==> config.mk <==
export PLATFORM = ihp-sg13g2
export DESIGN_NAME = chunked_adder_flat
export DESIGN_NICKNAME = d
export VERILOG_FILES = /design/src/rtl/chunked_adder_if.sv /design/src/rtl/chunked_adder.sv /design/src/flat_wrapper.sv
export SDC_FILE = /design/constraint.sdc
export NUM_CORES = 1
export LEC_CHECK = 0
export BUFFER_PORTS_ARGS = -buffer_cell sg13g2_buf_2
export CAP_MARGIN = 25
export CORE_UTILIZATION = 55
export DETAILED_ROUTE_END_ITERATION = 12
export PLACE_DENSITY_LB_ADDON = 0.15
export SYNTH_ARGS = -nofsm -noshare
export SYNTH_HDL_FRONTEND = slang
export SYNTH_SLANG_ARGS = --single-unit
==> constraint.sdc <==
create_clock -name clk -period 1.6 [get_ports clk]
set_input_delay 0.32 -clock clk [delete_from_list [all_inputs] [get_ports clk]]
set_output_delay 0.32 -clock clk [all_outputs]
set_load 0.05 [all_outputs]
==> src/rtl/chunked_adder_if.sv <==
// rtl/chunked_adder_if.sv - start/busy/done handshake and operand/result bus for chunked_adder
//
// Purpose: groups the controller-facing signals of the chunked adder.
// Ports (per modport view):
//   master (controller): drives start, sub, a, b, cin; observes busy, done, sum, cout, overflow
//   slave  (adder):      observes start, sub, a, b, cin; drives busy, done, sum, cout, overflow
interface chunked_adder_if #(
    parameter int WIDTH = 8
);
    logic             start;
    logic             sub;
    logic [WIDTH-1:0] a;
    logic [WIDTH-1:0] b;
    logic             cin;
    logic             busy;
    logic             done;
    logic [WIDTH-1:0] sum;
    logic             cout;
    logic             overflow;

    modport master (
        output start, sub, a, b, cin,
        input  busy, done, sum, cout, overflow
    );

    modport slave (
        input  start, sub, a, b, cin,
        output busy, done, sum, cout, overflow
    );
endinterface

==> src/rtl/chunked_adder.sv <==
// rtl/chunked_adder.sv - multi-cycle add/subtract processing CHUNK bits per clock
//
// Purpose: adds or subtracts two WIDTH-bit operands over K = WIDTH/CHUNK clocks,
// LSB chunk first, with the inter-chunk carry held in a register. Reports carry-out
// and signed overflow of the last completed operation.
// Ports:
//   clk   - single clock, rising edge
//   reset - synchronous, active-high
//   bus   - chunked_adder_if slave: start/sub/a/b/cin in; busy/done/sum/cout/overflow out
module chunked_adder #(
    parameter int WIDTH = 8,
    parameter int CHUNK = 2
) (
    input  logic           clk,
    input  logic           reset,
    chunked_adder_if.slave bus
);
    localparam int K     = WIDTH / CHUNK;
    localparam int IDX_W = (K > 1) ? $clog2(K) : 1;

    typedef enum logic [1:0] {
        IDLE = 2'd0,
        RUN  = 2'd1,
        DONE = 2'd2
    } state_t;

    state_t state;
    state_t state_next;

    logic [WIDTH-1:0] op_a;
    logic [WIDTH-1:0] op_b;
    logic [WIDTH-1:0] work;
    logic [WIDTH-1:0] work_next;
    logic [WIDTH-1:0] sum_q;
    logic             carry;
    logic             cout_q;
    logic             overflow_q;
    logic [IDX_W-1:0] idx;

    logic [CHUNK-1:0] chunk_a;
    logic [CHUNK-1:0] chunk_b;
    logic [CHUNK-1:0] chunk_sum;
    logic             ripple_c;
    logic             chunk_cout;
    logic             chunk_cmsb;
    logic             last_chunk;
    logic             busy_c;
    logic             done_c;

    assign last_chunk = (idx == IDX_W'(K - 1));

    // State register
    always_ff @(posedge clk) begin
        if (reset) begin
            state <= IDLE;
        end else begin
            state <= state_next;
        end
    end

    // Next state and status decode; busy/done depend on state only, so no
    // input reaches an output combinationally.
    always_comb begin
        state_next = state;
        busy_c     = 1'b0;
        done_c     = 1'b0;
        case (state)
            IDLE: begin
                if (bus.start) begin
                    state_next = RUN;
                end
            end
            RUN: begin
                busy_c = 1'b1;
                if (last_chunk) begin
                    state_next = DONE;
                end
            end
            DONE: begin
                busy_c     = 1'b1;
                done_c     = 1'b1;
                state_next = IDLE;
            end
            default: begin
                state_next = IDLE;
            end
        endcase
    end

    // One chunk of 1-bit full adders. chunk_cmsb is the carry entering the top
    // bit of the chunk; on the last chunk that is the carry into the result MSB.
    always_comb begin
        chunk_a    = op_a[int'(idx) * CHUNK +: CHUNK];
        chunk_b    = op_b[int'(idx) * CHUNK +: CHUNK];
        chunk_sum  = '0;
        chunk_cmsb = 1'b0;
        ripple_c   = carry;
        for (int i = 0; i < CHUNK; i++) begin
            if (i == CHUNK - 1) begin
                chunk_cmsb = ripple_c;
            end
            chunk_sum[i] = chunk_a[i] ^ chunk_b[i] ^ ripple_c;
            ripple_c     = (chunk_a[i] & chunk_b[i]) | (ripple_c & (chunk_a[i] ^ chunk_b[i]));
        end
        chunk_cout = ripple_c;

        work_next = work;
        work_next[int'(idx) * CHUNK +: CHUNK] = chunk_sum;
    end

    // Operand latch, chunk iteration and result capture
    always_ff @(posedge clk) begin
        if (reset) begin
            op_a       <= '0;
            op_b       <= '0;
            work       <= '0;
            carry      <= 1'b0;
            idx        <= '0;
            sum_q      <= '0;
            cout_q     <= 1'b0;
            overflow_q <= 1'b0;
        end else begin
            case (state)
                IDLE: begin
                    if (bus.start) begin
                        // Subtract as A + ~B + 1: the inverted operand plus a forced carry-in.
                        op_a  <= bus.a;
                        op_b  <= bus.sub ? ~bus.b : bus.b;
                        carry <= bus.sub ? 1'b1 : bus.cin;
                        idx   <= '0;
                    end
                end
                RUN: begin
                    work  <= work_next;
                    carry <= chunk_cout;
                    if (last_chunk) begin
                        idx        <= '0;
                        sum_q      <= work_next;
                        cout_q     <= chunk_cout;
                        overflow_q <= chunk_cmsb ^ chunk_cout;
                    end else begin
                        idx <= idx + IDX_W'(1);
                    end
                end
                default: begin
                end
            endcase
        end
    end

    assign bus.busy     = busy_c;
    assign bus.done     = done_c;
    assign bus.sum      = sum_q;
    assign bus.cout     = cout_q;
    assign bus.overflow = overflow_q;
endmodule

==> src/flat_wrapper.sv <==
// flat-port wrapper written by rule: the top's interface ports become plain ports
module chunked_adder_flat 
#(
    parameter int WIDTH = 8,
    parameter int CHUNK = 2
)
  (clk, reset, bus_start, bus_sub, bus_a, bus_b, bus_cin, bus_busy, bus_done, bus_sum, bus_cout, bus_overflow);
  chunked_adder_if #(.WIDTH(WIDTH)) bus_i ();
  input  logic clk;
  input  logic reset;
  input wire logic [$bits(bus_i.start)-1:0] bus_start;
  input wire logic [$bits(bus_i.sub)-1:0] bus_sub;
  input wire logic [$bits(bus_i.a)-1:0] bus_a;
  input wire logic [$bits(bus_i.b)-1:0] bus_b;
  input wire logic [$bits(bus_i.cin)-1:0] bus_cin;
  output wire logic [$bits(bus_i.busy)-1:0] bus_busy;
  output wire logic [$bits(bus_i.done)-1:0] bus_done;
  output wire logic [$bits(bus_i.sum)-1:0] bus_sum;
  output wire logic [$bits(bus_i.cout)-1:0] bus_cout;
  output wire logic [$bits(bus_i.overflow)-1:0] bus_overflow;
  assign bus_i.start = bus_start;
  assign bus_i.sub = bus_sub;
  assign bus_i.a = bus_a;
  assign bus_i.b = bus_b;
  assign bus_i.cin = bus_cin;
  assign bus_busy = bus_i.busy;
  assign bus_done = bus_i.done;
  assign bus_sum = bus_i.sum;
  assign bus_cout = bus_i.cout;
  assign bus_overflow = bus_i.overflow;
  chunked_adder #(.WIDTH(WIDTH), .CHUNK(CHUNK)) u_core (.clk(clk), .reset(reset), .bus(bus_i));
endmodule
==> results_tabular.tex, run 1 <==
\begin{tabular}{lr}
\hline
Metric & Value \\
\hline
\multicolumn{2}{l}{\textbf{Run status}} \\
Outcome & finished, final reports clean \\
\multicolumn{2}{l}{\textbf{STA}} \\
Count of endpoints failing setup in the final report & 0 \\
Setup total negative slack & 0 ns \\
Endpoints failing hold & 0 \\
Worst setup skew after layout & 0.00171 ns \\
Unrepaired setup endpoints after global routing & no \\
Worst max-slew margin expressed relative to the limit & 89.3\% \\
Number of max-slew violations in the final report & 0 \\
Final critical delay including setup and external delays & 1.38 ns \\
Ratio of final minimum period to clock period & 86.2\% \\
Highest achievable clock rate & 0.725 GHz \\
Transition at the pin with the smallest max-transition slack & 0.269 ns \\
Number of max-fanout violations in the final report & 0 \\
Final Worst Setup Slack & 0.221 ns \\
\multicolumn{2}{l}{\textbf{Place}} \\
Dpl ws & 0.241 ns \\
\# placed instances & 279 \\
Standard cell area after detailed placement & 4000 µm² \\
Placer congestion estimate & 0.474 \\
Number of buffer cells added on primary ports & 32 \\
Estimated wirelength of the detail-placed design & 4820 µm \\
\multicolumn{2}{l}{\textbf{Finish}} \\
Highest-count cells in the layout ignoring fill and taps & sg13g2\_nand2\_1 (42), sg13g2\_dfrbpq\_1 (37), sg13g2\_tiehi (37) \\
Area of the multi-input gates & 1510 µm² \\
Post-layout instance area & 4150 µm² \\
End-of-flow core utilization & 69.3\% \\
Number of filler cells placed in the layout & 301 \\
Area grow syn2layout & 19.4\% \\
Final standard cell count with taps included and fillers excluded & 291 \\
Sequential cell area & 1810 µm² \\
Final nets & 311 \\
Most common library cell in the layout ignoring fill and taps & sg13g2\_nand2\_1 \\
Share of cells above drive strength 1 & 14.4\% \\
Antenna diode instance count & 0 \\
\multicolumn{2}{l}{\textbf{Power and ir drop}} \\
Worst IR Drop VDD & 3340 µV \\
Leakage dissipation & 132 nW \\
Power density over the cells & 460 nW/µm² \\
\multicolumn{2}{l}{\textbf{Worst setup path}} \\
Worst Path Max Fanout & 6 \\
Data arrival time of the critical path & 1.48 ns \\
Worst Path Required & 1.70 ns \\
Type of element capturing the critical path & flop \\
Crit Path Class & reg2reg \\
Nature of the critical path startpoint & flop \\
R2R cell count & 5 \\
\multicolumn{2}{l}{\textbf{Logic synthesis}} \\
Main flop type after synthesis & sg13g2\_dfrbpq\_1 \\
Post-synthesis area per instance & 16.6 µm² \\
Netlist Area Pre-Place & 3480 µm² \\
Sequential-to-total area share from yosys stat & 52.1\% \\
Gate count after technology mapping & 209 \\
Total of warnings raised by yosys & 1 \\
Cell variety after synth & 28 \\
Flops \& latches, synth & 37 \\
\multicolumn{2}{l}{\textbf{Clocking}} \\
Number of post-CTS setup repair buffers & 0 \\
Clock Tree Root & sg13g2\_buf\_4 \\
TritonCTS clock tree & done \\
Number of clock sinks seen by CTS & 37 \\
Resize count post-CTS & 0 \\
Maximum number of buffers from clock root to sink & 2 \\
Number of hold buffers added after CTS & 0 \\
Clock buffer count from CTS & 9 \\
Clock Latency Late Sink & 0.21 ns \\
Register clock-pin slew on the reported worst setup and hold paths & 0.04 ns \\
Number of levels the H-tree was split into & 3 \\
\multicolumn{2}{l}{\textbf{GRT}} \\
Congestion Overflow GR & 0 \\
Number of antenna violations at the first check in global routing & 0 \\
Overall Global Routing Usage & 6.84\% \\
Vias in the first global route & 1627 \\
Pin count of the biggest net entering global routing & 9 \\
First-pass GRT wire length & 9840 µm \\
\multicolumn{2}{l}{\textbf{Min path}} \\
Instance count along the most critical hold path & 3 \\
Worst hold path class & in2reg \\
\multicolumn{2}{l}{\textbf{Detailed routing}} \\
Number of remaining DRC errors & 0 \\
Post-detailed-route via-to-cell ratio & 5.37 \\
Total number of vias & 1563 \\
Total wire length & 6000 µm \\
Remaining number of nets flagged by the antenna check after routing & 0 \\
Number of design-rule violations left by the first detailed-router iteration & 127 \\
Average wire per standard cell & 20.6 µm \\
Detailed-router iteration count before antenna repair & 4 \\
\multicolumn{2}{l}{\textbf{Floorplanning}} \\
Area of the core & 5990 µm² \\
Total number of placement rows & 20 \\
Die H & 115 µm \\
Die area & 13100 µm² \\
Starting utilization of the core area & 58.1\% \\
Number of tapcells & 0 \\
Die outline width & 115 µm \\
Num ports & 33 \\
\multicolumn{2}{l}{\textbf{Job}} \\
Total of max-cap violations & 0 \\
\hline
\end{tabular}
## registers in the layout (all words and copies together) (netlist names)
| register | flops |
|---|---|
| u_core.op_b | 8 |
| u_core.idx | 2 |
| u_core.state | 2 |
| u_core.bus.sum | 8 |
| u_core.work | 6 |
| u_core.bus.overflow | 1 |
| u_core.bus.cout | 1 |
| u_core.op_a | 8 |
| u_core.carry | 1 |
## worst max-delay path, cell delays in order (launching register included)
cell             delay, ns
sg13g2_dfrbpq_1       0.28
sg13g2_mux4_1         0.31
sg13g2_o21ai_1        0.25
sg13g2_nand2_2        0.17
sg13g2_or4_1          0.21
sg13g2_nand3_1        0.04
## layer usage
layer	GRT usage (%)	wire length (µm)	part of all wire (%)	up-vias
Metal1	-	-	-	864
Metal4	0	118	2.0	0
Metal3	9.77	2420	40	18
Metal5	0	0	0	-
Metal2	18.7	3470	58	681
## path summary, 6_finish.rpt
kind	slack (ns)	endpoint	start
max	0.22	u_core.work[5]	u_core.idx[0]
min	0.27	u_core.op_a[4]	bus_a[4]
max reg2reg	0.22	u_core.work[5]	u_core.idx[0]
min reg2reg	0.29	u_core.bus.sum[4]	u_core.work[4]
## stage by stage
step | hold slack (ns) | power (W)
3_5_place_dp | 0.289 | 0.00151
2_1_floorplan | 0.272 | 0.00146
4_1_cts | 0.262 | 0.00192
5_1_grt | 0.255 | 0.00198
3_3_place_gp | 0.283 | 0.00150
6_report | 0.270 | 0.00191
## layout make-up
cell class / instances / area share (%)
Clock buffer: 9 / 3.15
Clock inverter: 3 / 0.394
Inverter: 4 / 0.525
Multi-Input combinational cell: 155 / 36.3
Sequential cell: 37 / 43.7
Tie cell: 37 / 6.47
Timing Repair Buffer: 46 / 9.44
## logic make-up after synthesis
logic type | after synthesis | synth area share [%]
other | 1 | 0.209
buffers and inverters | 16 | 4.28
XOR/XNOR | 12 | 5.01
AND/OR/NAND/NOR | 105 | 24.5
multiplexers | 5 | 4.91
AO/OA/AOI/OAI | 33 | 8.98
flip-flops | 37 | 52.1
## cells in the mapped netlist (2+ instances only)
cell / n / share of area [%]
sg13g2_a22oi_1: 2 / 0.62
sg13g2_mux4_1: 4 / 4.4
sg13g2_nor2_1: 26 / 5.4
sg13g2_nand2_1: 42 / 8.8
sg13g2_nand2b_1: 4 / 1.0
sg13g2_o21ai_1: 8 / 2.1
sg13g2_a21oi_1: 21 / 5.5
sg13g2_nand3_1: 7 / 1.8
sg13g2_and2_1: 3 / 0.78
sg13g2_or2_1: 2 / 0.52
sg13g2_xnor2_1: 3 / 1.3
sg13g2_nand4_1: 2 / 0.63
sg13g2_xor2_1: 9 / 3.8
sg13g2_dfrbpq_1: 37 / 52
sg13g2_buf_1: 10 / 2.1
sg13g2_nand3b_1: 2 / 0.73
sg13g2_inv_1: 4 / 0.63
sg13g2_nor3_1: 13 / 3.4
## power breakdown
| group | switching (W) | internal [W] |
|---|---|---|
| sequential | 0.0000193 | 0.00130 |
| combinational | 0.000101 | 0.0000737 |
| clock | 0.000205 | 0.000212 |
(Power assumes the default switching activity.)
==> run 2, diff against run 1 <==
Settings changed: ABC_AREA from default to 1, CELL_PAD_IN_SITES_DETAIL_PLACEMENT from default to 1, CELL_PAD_IN_SITES_GLOBAL_PLACEMENT from default to 1, CORE_MARGIN from default to 18, CORE_UTILIZATION 55 to 44.
==> run 2 against run 1 <==
Net effect:
- via count is 5.6% higher
- count of clock-buffer cells in the layout unchanged
- largest cell class unchanged
- wire length increased by 12%
- global-route usage decreased by 0.45 points
- total power grew 4.9%
- area after synthesis grew 2.8%
==> results_tabular.tex, run 2 <==
\begin{tabular}{lr}
\hline
Metric & Value \\
\hline
\multicolumn{2}{l}{\textbf{Run status}} \\
Outcome & finished, final reports clean \\
\multicolumn{2}{l}{\textbf{Detailed routing}} \\
Remaining number of nets flagged by the antenna check after routing & 0 (unchanged) \\
Routed length on Metal3 & 2840 µm (+17\%) \\
Number of design-rule violations left by the first detailed-router iteration & 80 (-37\%) \\
Wire length on Metal2 & 3820 µm (+10\%) \\
Number of remaining DRC errors & 0 (unchanged) \\
Post-detailed-route via-to-cell ratio & 5.14 (-4.2\%) \\
Total number of vias & 1651 (+5.6\%) \\
Total wire length & 6740 µm (+12\%) \\
Average wire per standard cell & 21.0 µm (+1.7\%) \\
Metal4 wirelength from detailed routing & 69 µm (-42\%) \\
Detailed-router iteration count before antenna repair & 4 (unchanged) \\
\multicolumn{2}{l}{\textbf{Power and ir drop}} \\
Clock network fraction of design power & 21.8\% (about the same) \\
Worst IR Drop VDD & 3900 µV (+17\%) \\
Combinational cell fraction of total power & 11.5\% (+2.3 points) \\
Net switching fraction of the power & 19.6\% (+2.6 points) \\
Leakage dissipation & 202 nW (+53\%) \\
Net Switching & 0.000393 W (+21\%) \\
Total Power & 0.00200 W (+4.9\%) \\
Power Internal & 0.00161 W (+1.7\%) \\
Power density over the cells & 468 nW/µm² (+1.7\%) \\
Part of the total power dissipated in sequential elements & 66.7\% (-2.3 points) \\
\multicolumn{2}{l}{\textbf{Worst setup path}} \\
Worst Path Max Fanout & 7 (+1) \\
Crit Path Class & reg2reg \\
Type of element capturing the critical path & flop \\
Nature of the critical path startpoint & flop \\
Data arrival time of the critical path & 1.55 ns (+0.07 ns) \\
Worst Path Required & 1.71 ns (about the same) \\
\multicolumn{2}{l}{\textbf{Logic synthesis}} \\
Flops \& latches, synth & 37 (unchanged) \\
Post-synthesis area per instance & 15.3 µm² (-7.8\%) \\
Area fraction of the dominant cell type after synthesis & 50.7\% (-1.4 points) \\
Total of warnings raised by yosys & 1 (unchanged) \\
Cell variety after synth & 24 (-14\%) \\
Netlist Area Pre-Place & 3570 µm² (+2.8\%) \\
Gate count after technology mapping & 233 (+11\%) \\
Top area cells in the synthesized netlist & sg13g2\_dfrbpq\_1 (51\%), sg13g2\_a21oi\_1 (9.6\%), sg13g2\_o21ai\_1 (9.6\%) \\
Top post-synthesis cells by count & sg13g2\_a21oi\_1 (38), sg13g2\_o21ai\_1 (38), sg13g2\_dfrbpq\_1 (37) \\
Main flop type after synthesis & sg13g2\_dfrbpq\_1 \\
Cell type with the largest total area after synthesis & sg13g2\_dfrbpq\_1 \\
Sequential-to-total area share from yosys stat & 50.7\% (-1.4 points) \\
\multicolumn{2}{l}{\textbf{Floorplanning}} \\
Starting utilization of the core area & 45.8\% (-12 points) \\
Die area & 15900 µm² (+21\%) \\
Die outline width & 126 µm (+10\%) \\
Number of tapcells & 0 (unchanged) \\
Num ports & 33 (unchanged) \\
Total number of placement rows & 23 (+15\%) \\
Area of the core & 7800 µm² (+30\%) \\
Die H & 126 µm (+10\%) \\
\multicolumn{2}{l}{\textbf{STA}} \\
Worst setup skew after layout & 0.00644 ns (+0.00473 ns) \\
Setup total negative slack & 0 ns (unchanged) \\
Endpoints failing hold & 0 (unchanged) \\
Number of max-fanout violations in the final report & 0 (unchanged) \\
Unrepaired setup endpoints after global routing & no \\
Ratio of final minimum period to clock period & 89.6\% (+3.4 points) \\
Transition at the pin with the smallest max-transition slack & 0.219 ns (-0.0494 ns) \\
Count of endpoints failing setup in the final report & 0 (unchanged) \\
Final critical delay including setup and external delays & 1.43 ns (+0.0551 ns) \\
Number of max-slew violations in the final report & 0 (unchanged) \\
Worst max-slew margin expressed relative to the limit & 91.2\% (+2.0 points) \\
Min Hold Slack & 0.239 ns (-0.0314 ns) \\
Highest achievable clock rate & 0.697 GHz (-3.8\%) \\
\multicolumn{2}{l}{\textbf{GRT}} \\
Number of antenna violations at the first check in global routing & 0 (unchanged) \\
Congestion Overflow GR & 0 (unchanged) \\
Overall Global Routing Usage & 6.39\% (-0.45 points) \\
Pin count of the biggest net entering global routing & 9 (unchanged) \\
Vias in the first global route & 1746 (+7.3\%) \\
First-pass GRT wire length & 10900 µm (+11\%) \\
\multicolumn{2}{l}{\textbf{Clocking}} \\
Clock Latency Late Sink & 0.24 ns (+0.03 ns) \\
Clock Tree Root & sg13g2\_buf\_4 \\
TritonCTS clock tree & done \\
Number of clock sinks seen by CTS & 37 (unchanged) \\
Resize count post-CTS & 0 (unchanged) \\
Clock buffer count from CTS & 9 (unchanged) \\
Number of levels the H-tree was split into & 3 (unchanged) \\
Register clock-pin slew on the reported worst setup and hold paths & 0.04 ns (about the same) \\
Maximum number of buffers from clock root to sink & 2 (unchanged) \\
Number of hold buffers added after CTS & 0 (unchanged) \\
Number of post-CTS setup repair buffers & 0 (unchanged) \\
\multicolumn{2}{l}{\textbf{Finish}} \\
Sequential cell area & 1810 µm² (unchanged) \\
Final nets & 341 (+9.6\%) \\
Post-layout instance area & 4280 µm² (+3.1\%) \\
Number of filler cells placed in the layout & 577 (+92\%) \\
Antenna diode instance count & 0 (unchanged) \\
Area grow syn2layout & 19.8\% \\
Highest-count cells in the layout ignoring fill and taps & sg13g2\_o21ai\_1 (38), sg13g2\_a21oi\_1 (38), sg13g2\_dfrbpq\_1 (37), sg13g2\_tiehi (37), sg13g2\_buf\_2 (35) \\
Area of the multi-input gates & 1420 µm² (-5.7\%) \\
Share of cells above drive strength 1 & 20.6\% (+6.1 points) \\
\multicolumn{2}{l}{\textbf{Job}} \\
Total of max-cap violations & 0 (unchanged) \\
\multicolumn{2}{l}{\textbf{Place}} \\
Standard cell area after detailed placement & 4130 µm² (+3.3\%) \\
Placer congestion estimate & 0.469 (-1.2\%) \\
Number of buffer cells added on primary ports & 32 (unchanged) \\
Estimated wirelength of the detail-placed design & 5310 µm (+10\%) \\
\multicolumn{2}{l}{\textbf{Min path}} \\
Worst hold path class & in2reg \\
\hline
\end{tabular}
## run 2: power groups by stage
stage	Combinational, W	Clock [W]	Sequential [W]
finish	0.000230	0.000437	0.00134
global route	0.000260	0.000495	0.00134
CTS	0.000230	0.000449	0.00134
detailed placement	0.000229	0	0.00135
global placement	0.000223	0	0.00135
floorplan	0.000171	0	0.00135
## run 2: cell families (layout without fill, tap and decap cells)
logic type                Yosys count  after routing  share of synthesized area (%)
AOI/OAI and AO/OA                  78             78                           20.0
and+or+nand+nor                    64             64                           16.2
buffers and inverters              44             96                           9.24
DFF                                37             37                           50.7
xor gates and xnor gates            9              9                           3.66
other                               1             37                          0.203
## run 2: worst max-delay path, stage by stage (launching register included)
cell,delay (ns)
sg13g2_dfrbpq_1,0.21
sg13g2_buf_1,0.21
sg13g2_nand2_1,0.19
sg13g2_o21ai_1,0.15
sg13g2_nor2_2,0.08
sg13g2_xnor2_1,0.13
sg13g2_inv_1,0.06
sg13g2_nand2_2,0.05
sg13g2_nand3_1,0.10
sg13g2_nand2_2,0.06
sg13g2_a21oi_1,0.06
## run 2: path summary, 6_finish.rpt
path	depth (start not counted)	startpoint	end	slack (ns)
worst max-delay path	10	u_core.idx[1]	u_core.bus.sum[5]	0.17
worst min-delay path	2	reset	u_core.carry	0.24
worst max register to register	10	u_core.idx[1]	u_core.bus.sum[5]	0.17
worst min register to register	2	u_core.op_b[3]	u_core.op_b[3]	0.30
## run 2: final cells by class
class / count / area share, %
sequential: 37 / 42.3
multi-input combinational: 151 / 33.2
timing repair buffer: 51 / 10.1
tie: 37 / 6.27
inverter: 33 / 4.58
clock buffer: 9 / 3.05
clock inverter: 3 / 0.382
## run 2: routing by layer
layer,vias to the layer above,global-route usage [%],share of wire (%)
Metal3,20,9.64,42
Metal4,0,0,1.0
Metal1,932,-,-
Metal2,699,16.9,57
Metal5,-,0,0
## run 2: stage by stage
step	worst slack, ns	utilization (%)	cells
floorplan	0.422	-	269
global placement	0.213	53.0	309
detailed placement	0.187	53.0	309
CTS	0.158	54.8	321
global route	0.0269	54.8	321
finish	0.166	54.8	321
==> run 3, diff against run 2 <==
Settings changed: RECOVER_POWER from default to 25.
==> run 3 against run 2 <==
Net effect:
- sequential share of layout area rose by 0.16 points
- fmax about the same
- setup slack gained 0.00055 ns
- non-clock buffer count stayed put
- first-iteration DRC count is the same
- count of clock-buffer cells in the layout unchanged
- critical path type unchanged
==> results_tabular.tex, run 3 (synthesized netlist as in run 2, its figures left out) <==
\begin{tabular}{lr}
\hline
Metric & Value \\
\hline
\multicolumn{2}{l}{\textbf{STA}} \\
Number of max-slew violations in the final report & 0 (unchanged) \\
Ratio of final minimum period to clock period & 89.6\% (about the same) \\
Endpoints failing hold & 0 (unchanged) \\
Worst setup skew after layout & 0.00609 ns (-0.000346 ns) \\
Final Worst Setup Slack & 0.166 ns (+0.000547 ns) \\
Highest achievable clock rate & 0.697 GHz (about the same) \\
Final critical delay including setup and external delays & 1.43 ns (-0.000547 ns) \\
Unrepaired setup endpoints after global routing & no \\
Transition at the pin with the smallest max-transition slack & 0.228 ns (+0.00865 ns) \\
Setup total negative slack & 0 ns (unchanged) \\
Count of endpoints failing setup in the final report & 0 (unchanged) \\
Number of max-fanout violations in the final report & 0 (unchanged) \\
Worst max-slew margin expressed relative to the limit & 90.9\% (-0.34 points) \\
\multicolumn{2}{l}{\textbf{Worst setup path}} \\
Data arrival time of the critical path & 1.55 ns (about the same) \\
Type of element capturing the critical path & flop \\
Nature of the critical path startpoint & flop \\
Crit Path Class & reg2reg \\
Worst Path Required & 1.71 ns (about the same) \\
Worst Path Max Fanout & 7 (unchanged) \\
\multicolumn{2}{l}{\textbf{Place}} \\
Number of buffer cells added on primary ports & 32 (unchanged) \\
Estimated wirelength of the detail-placed design & 5310 µm (unchanged) \\
Standard cell area after detailed placement & 4130 µm² (unchanged) \\
Dpl ws & 0.187 ns (unchanged) \\
\# placed instances & 309 (unchanged) \\
Placer congestion estimate & 0.469 (unchanged) \\
\multicolumn{2}{l}{\textbf{Clocking}} \\
Number of hold buffers added after CTS & 0 (unchanged) \\
Maximum number of buffers from clock root to sink & 2 (unchanged) \\
Register clock-pin slew on the reported worst setup and hold paths & 0.04 ns (about the same) \\
Number of levels the H-tree was split into & 3 (unchanged) \\
Clock buffer count from CTS & 9 (unchanged) \\
Clock Tree Root & sg13g2\_buf\_4 \\
TritonCTS clock tree & done \\
Clock Latency Late Sink & 0.24 ns (about the same) \\
Number of post-CTS setup repair buffers & 0 (unchanged) \\
Resize count post-CTS & 0 (unchanged) \\
Number of clock sinks seen by CTS & 37 (unchanged) \\
\multicolumn{2}{l}{\textbf{Floorplanning}} \\
Total number of placement rows & 23 (unchanged) \\
Die area & 15900 µm² (unchanged) \\
Number of tapcells & 0 (unchanged) \\
Die H & 126 µm (unchanged) \\
Die outline width & 126 µm (unchanged) \\
Area of the core & 7800 µm² (unchanged) \\
Num ports & 33 (unchanged) \\
Starting utilization of the core area & 45.8\% (unchanged) \\
\multicolumn{2}{l}{\textbf{Power and ir drop}} \\
Leakage dissipation & 202 nW (+0.20\%) \\
Total Power & 0.00200 W (about the same) \\
Power density over the cells & 470 nW/µm² (+0.33\%) \\
Worst IR Drop VDD & 3900 µV (about the same) \\
\multicolumn{2}{l}{\textbf{GRT}} \\
Congestion Overflow GR & 0 (unchanged) \\
Grt Metal4 use & 0\% (unchanged) \\
Vias in the first global route & 1746 (unchanged) \\
First-pass GRT wire length & 10900 µm (unchanged) \\
Busiest layer in global routing & Metal2 \\
GRT Metal3 Usage & 9.64\% (unchanged) \\
Number of antenna violations at the first check in global routing & 0 (unchanged) \\
Overall Global Routing Usage & 6.39\% (unchanged) \\
Metal2 capacity usage during global routing & 16.9\% (unchanged) \\
Pin count of the biggest net entering global routing & 9 (unchanged) \\
\multicolumn{2}{l}{\textbf{Finish}} \\
Final nets & 341 (unchanged) \\
Final standard cell count with taps included and fillers excluded & 321 (unchanged) \\
Share of cells above drive strength 1 & 17.8\% (-2.8 points) \\
Highest-count cells in the layout ignoring fill and taps & sg13g2\_o21ai\_1 (38), sg13g2\_a21oi\_1 (38), sg13g2\_dfrbpq\_1 (37), sg13g2\_tiehi (37), sg13g2\_inv\_1 (33) \\
Area grow syn2layout & 19.3\% \\
Antenna diode instance count & 0 (unchanged) \\
Post-layout instance area & 4260 µm² (-0.38\%) \\
Number of filler cells placed in the layout & 579 (+0.35\%) \\
\multicolumn{2}{l}{\textbf{Detailed routing}} \\
Number of remaining DRC errors & 0 (unchanged) \\
Remaining number of nets flagged by the antenna check after routing & 0 (unchanged) \\
Average wire per standard cell & 21.0 µm (about the same) \\
Total number of vias & 1640 (-0.67\%) \\
Total wire length & 6730 µm (about the same) \\
Post-detailed-route via-to-cell ratio & 5.11 (-0.67\%) \\
Detailed-router iteration count before antenna repair & 4 (unchanged) \\
Number of design-rule violations left by the first detailed-router iteration & 80 (unchanged) \\
\multicolumn{2}{l}{\textbf{Min path}} \\
Worst hold path class & in2reg \\
\multicolumn{2}{l}{\textbf{Job}} \\
Total of max-cap violations & 0 (unchanged) \\
\multicolumn{2}{l}{\textbf{Run status}} \\
Outcome & finished, final reports clean \\
\hline
\end{tabular}
## run 3: cell count changes in the layout (fill, tap and decap cells not counted)
| cell | delta |
|---|---|
| sg13g2_buf_2 | -9 |
| sg13g2_buf_1 | +9 |
## run 3: where the power goes
group / switching (W) / internal [W]
clock network: 0.000225 / 0.000212
registers: 0.0000216 / 0.00132
logic: 0.000146 / 0.0000833
## run 3: cell type report
cell class,instances,area (µm²),share of cell area (%)
Clock buffer,9,131,3.06
Clock inverter,3,16.3,0.383
Inverter,33,196,4.60
Multi-Input combinational cell,151,1420,33.4
Sequential cell,37,1810,42.5
Tie cell,37,269,6.30
Timing Repair Buffer,51,417,9.79
## run 3: metrics by stage
| step | hold slack [ns] | utilization, % |
|---|---|---|
| floorplan | 0.266 | - |
| global placement | 0.281 | 53.0 |
| detailed placement | 0.282 | 53.0 |
| CTS | 0.237 | 54.8 |
| global route | 0.227 | 54.6 |
| finish | 0.240 | 54.6 |
## run 3: per-layer routing
| metal | wire (µm) | vias up |
|---|---|---|
| Metal1 | - | 931 |
| Metal2 | 3840 | 701 |
| Metal3 | 2860 | 8 |
| Metal4 | 29 | 0 |
| Metal5 | 0 | - |
## run 3: final timing paths
| check | cells after the start | slack, ns | to | start |
|---|---|---|---|---|
| worst max-delay path | 10 | 0.17 | u_core.bus.sum[5] | u_core.idx[1] |
| worst min-delay path | 2 | 0.24 | u_core.carry | reset |
| worst max register to register | 10 | 0.17 | u_core.bus.sum[5] | u_core.idx[1] |
| worst min register to register | 2 | 0.30 | u_core.op_b[3] | u_core.op_b[3] |
## run 3: worst max-delay path, stage by stage (launching register included)
cell,delay (ns)
sg13g2_dfrbpq_1,0.21
sg13g2_buf_1,0.21
sg13g2_nand2_1,0.19
sg13g2_o21ai_1,0.15
sg13g2_nor2_2,0.08
sg13g2_xnor2_1,0.13
sg13g2_inv_1,0.06
sg13g2_nand2_2,0.05
sg13g2_nand3_1,0.10
sg13g2_nand2_2,0.06
sg13g2_a21oi_1,0.06
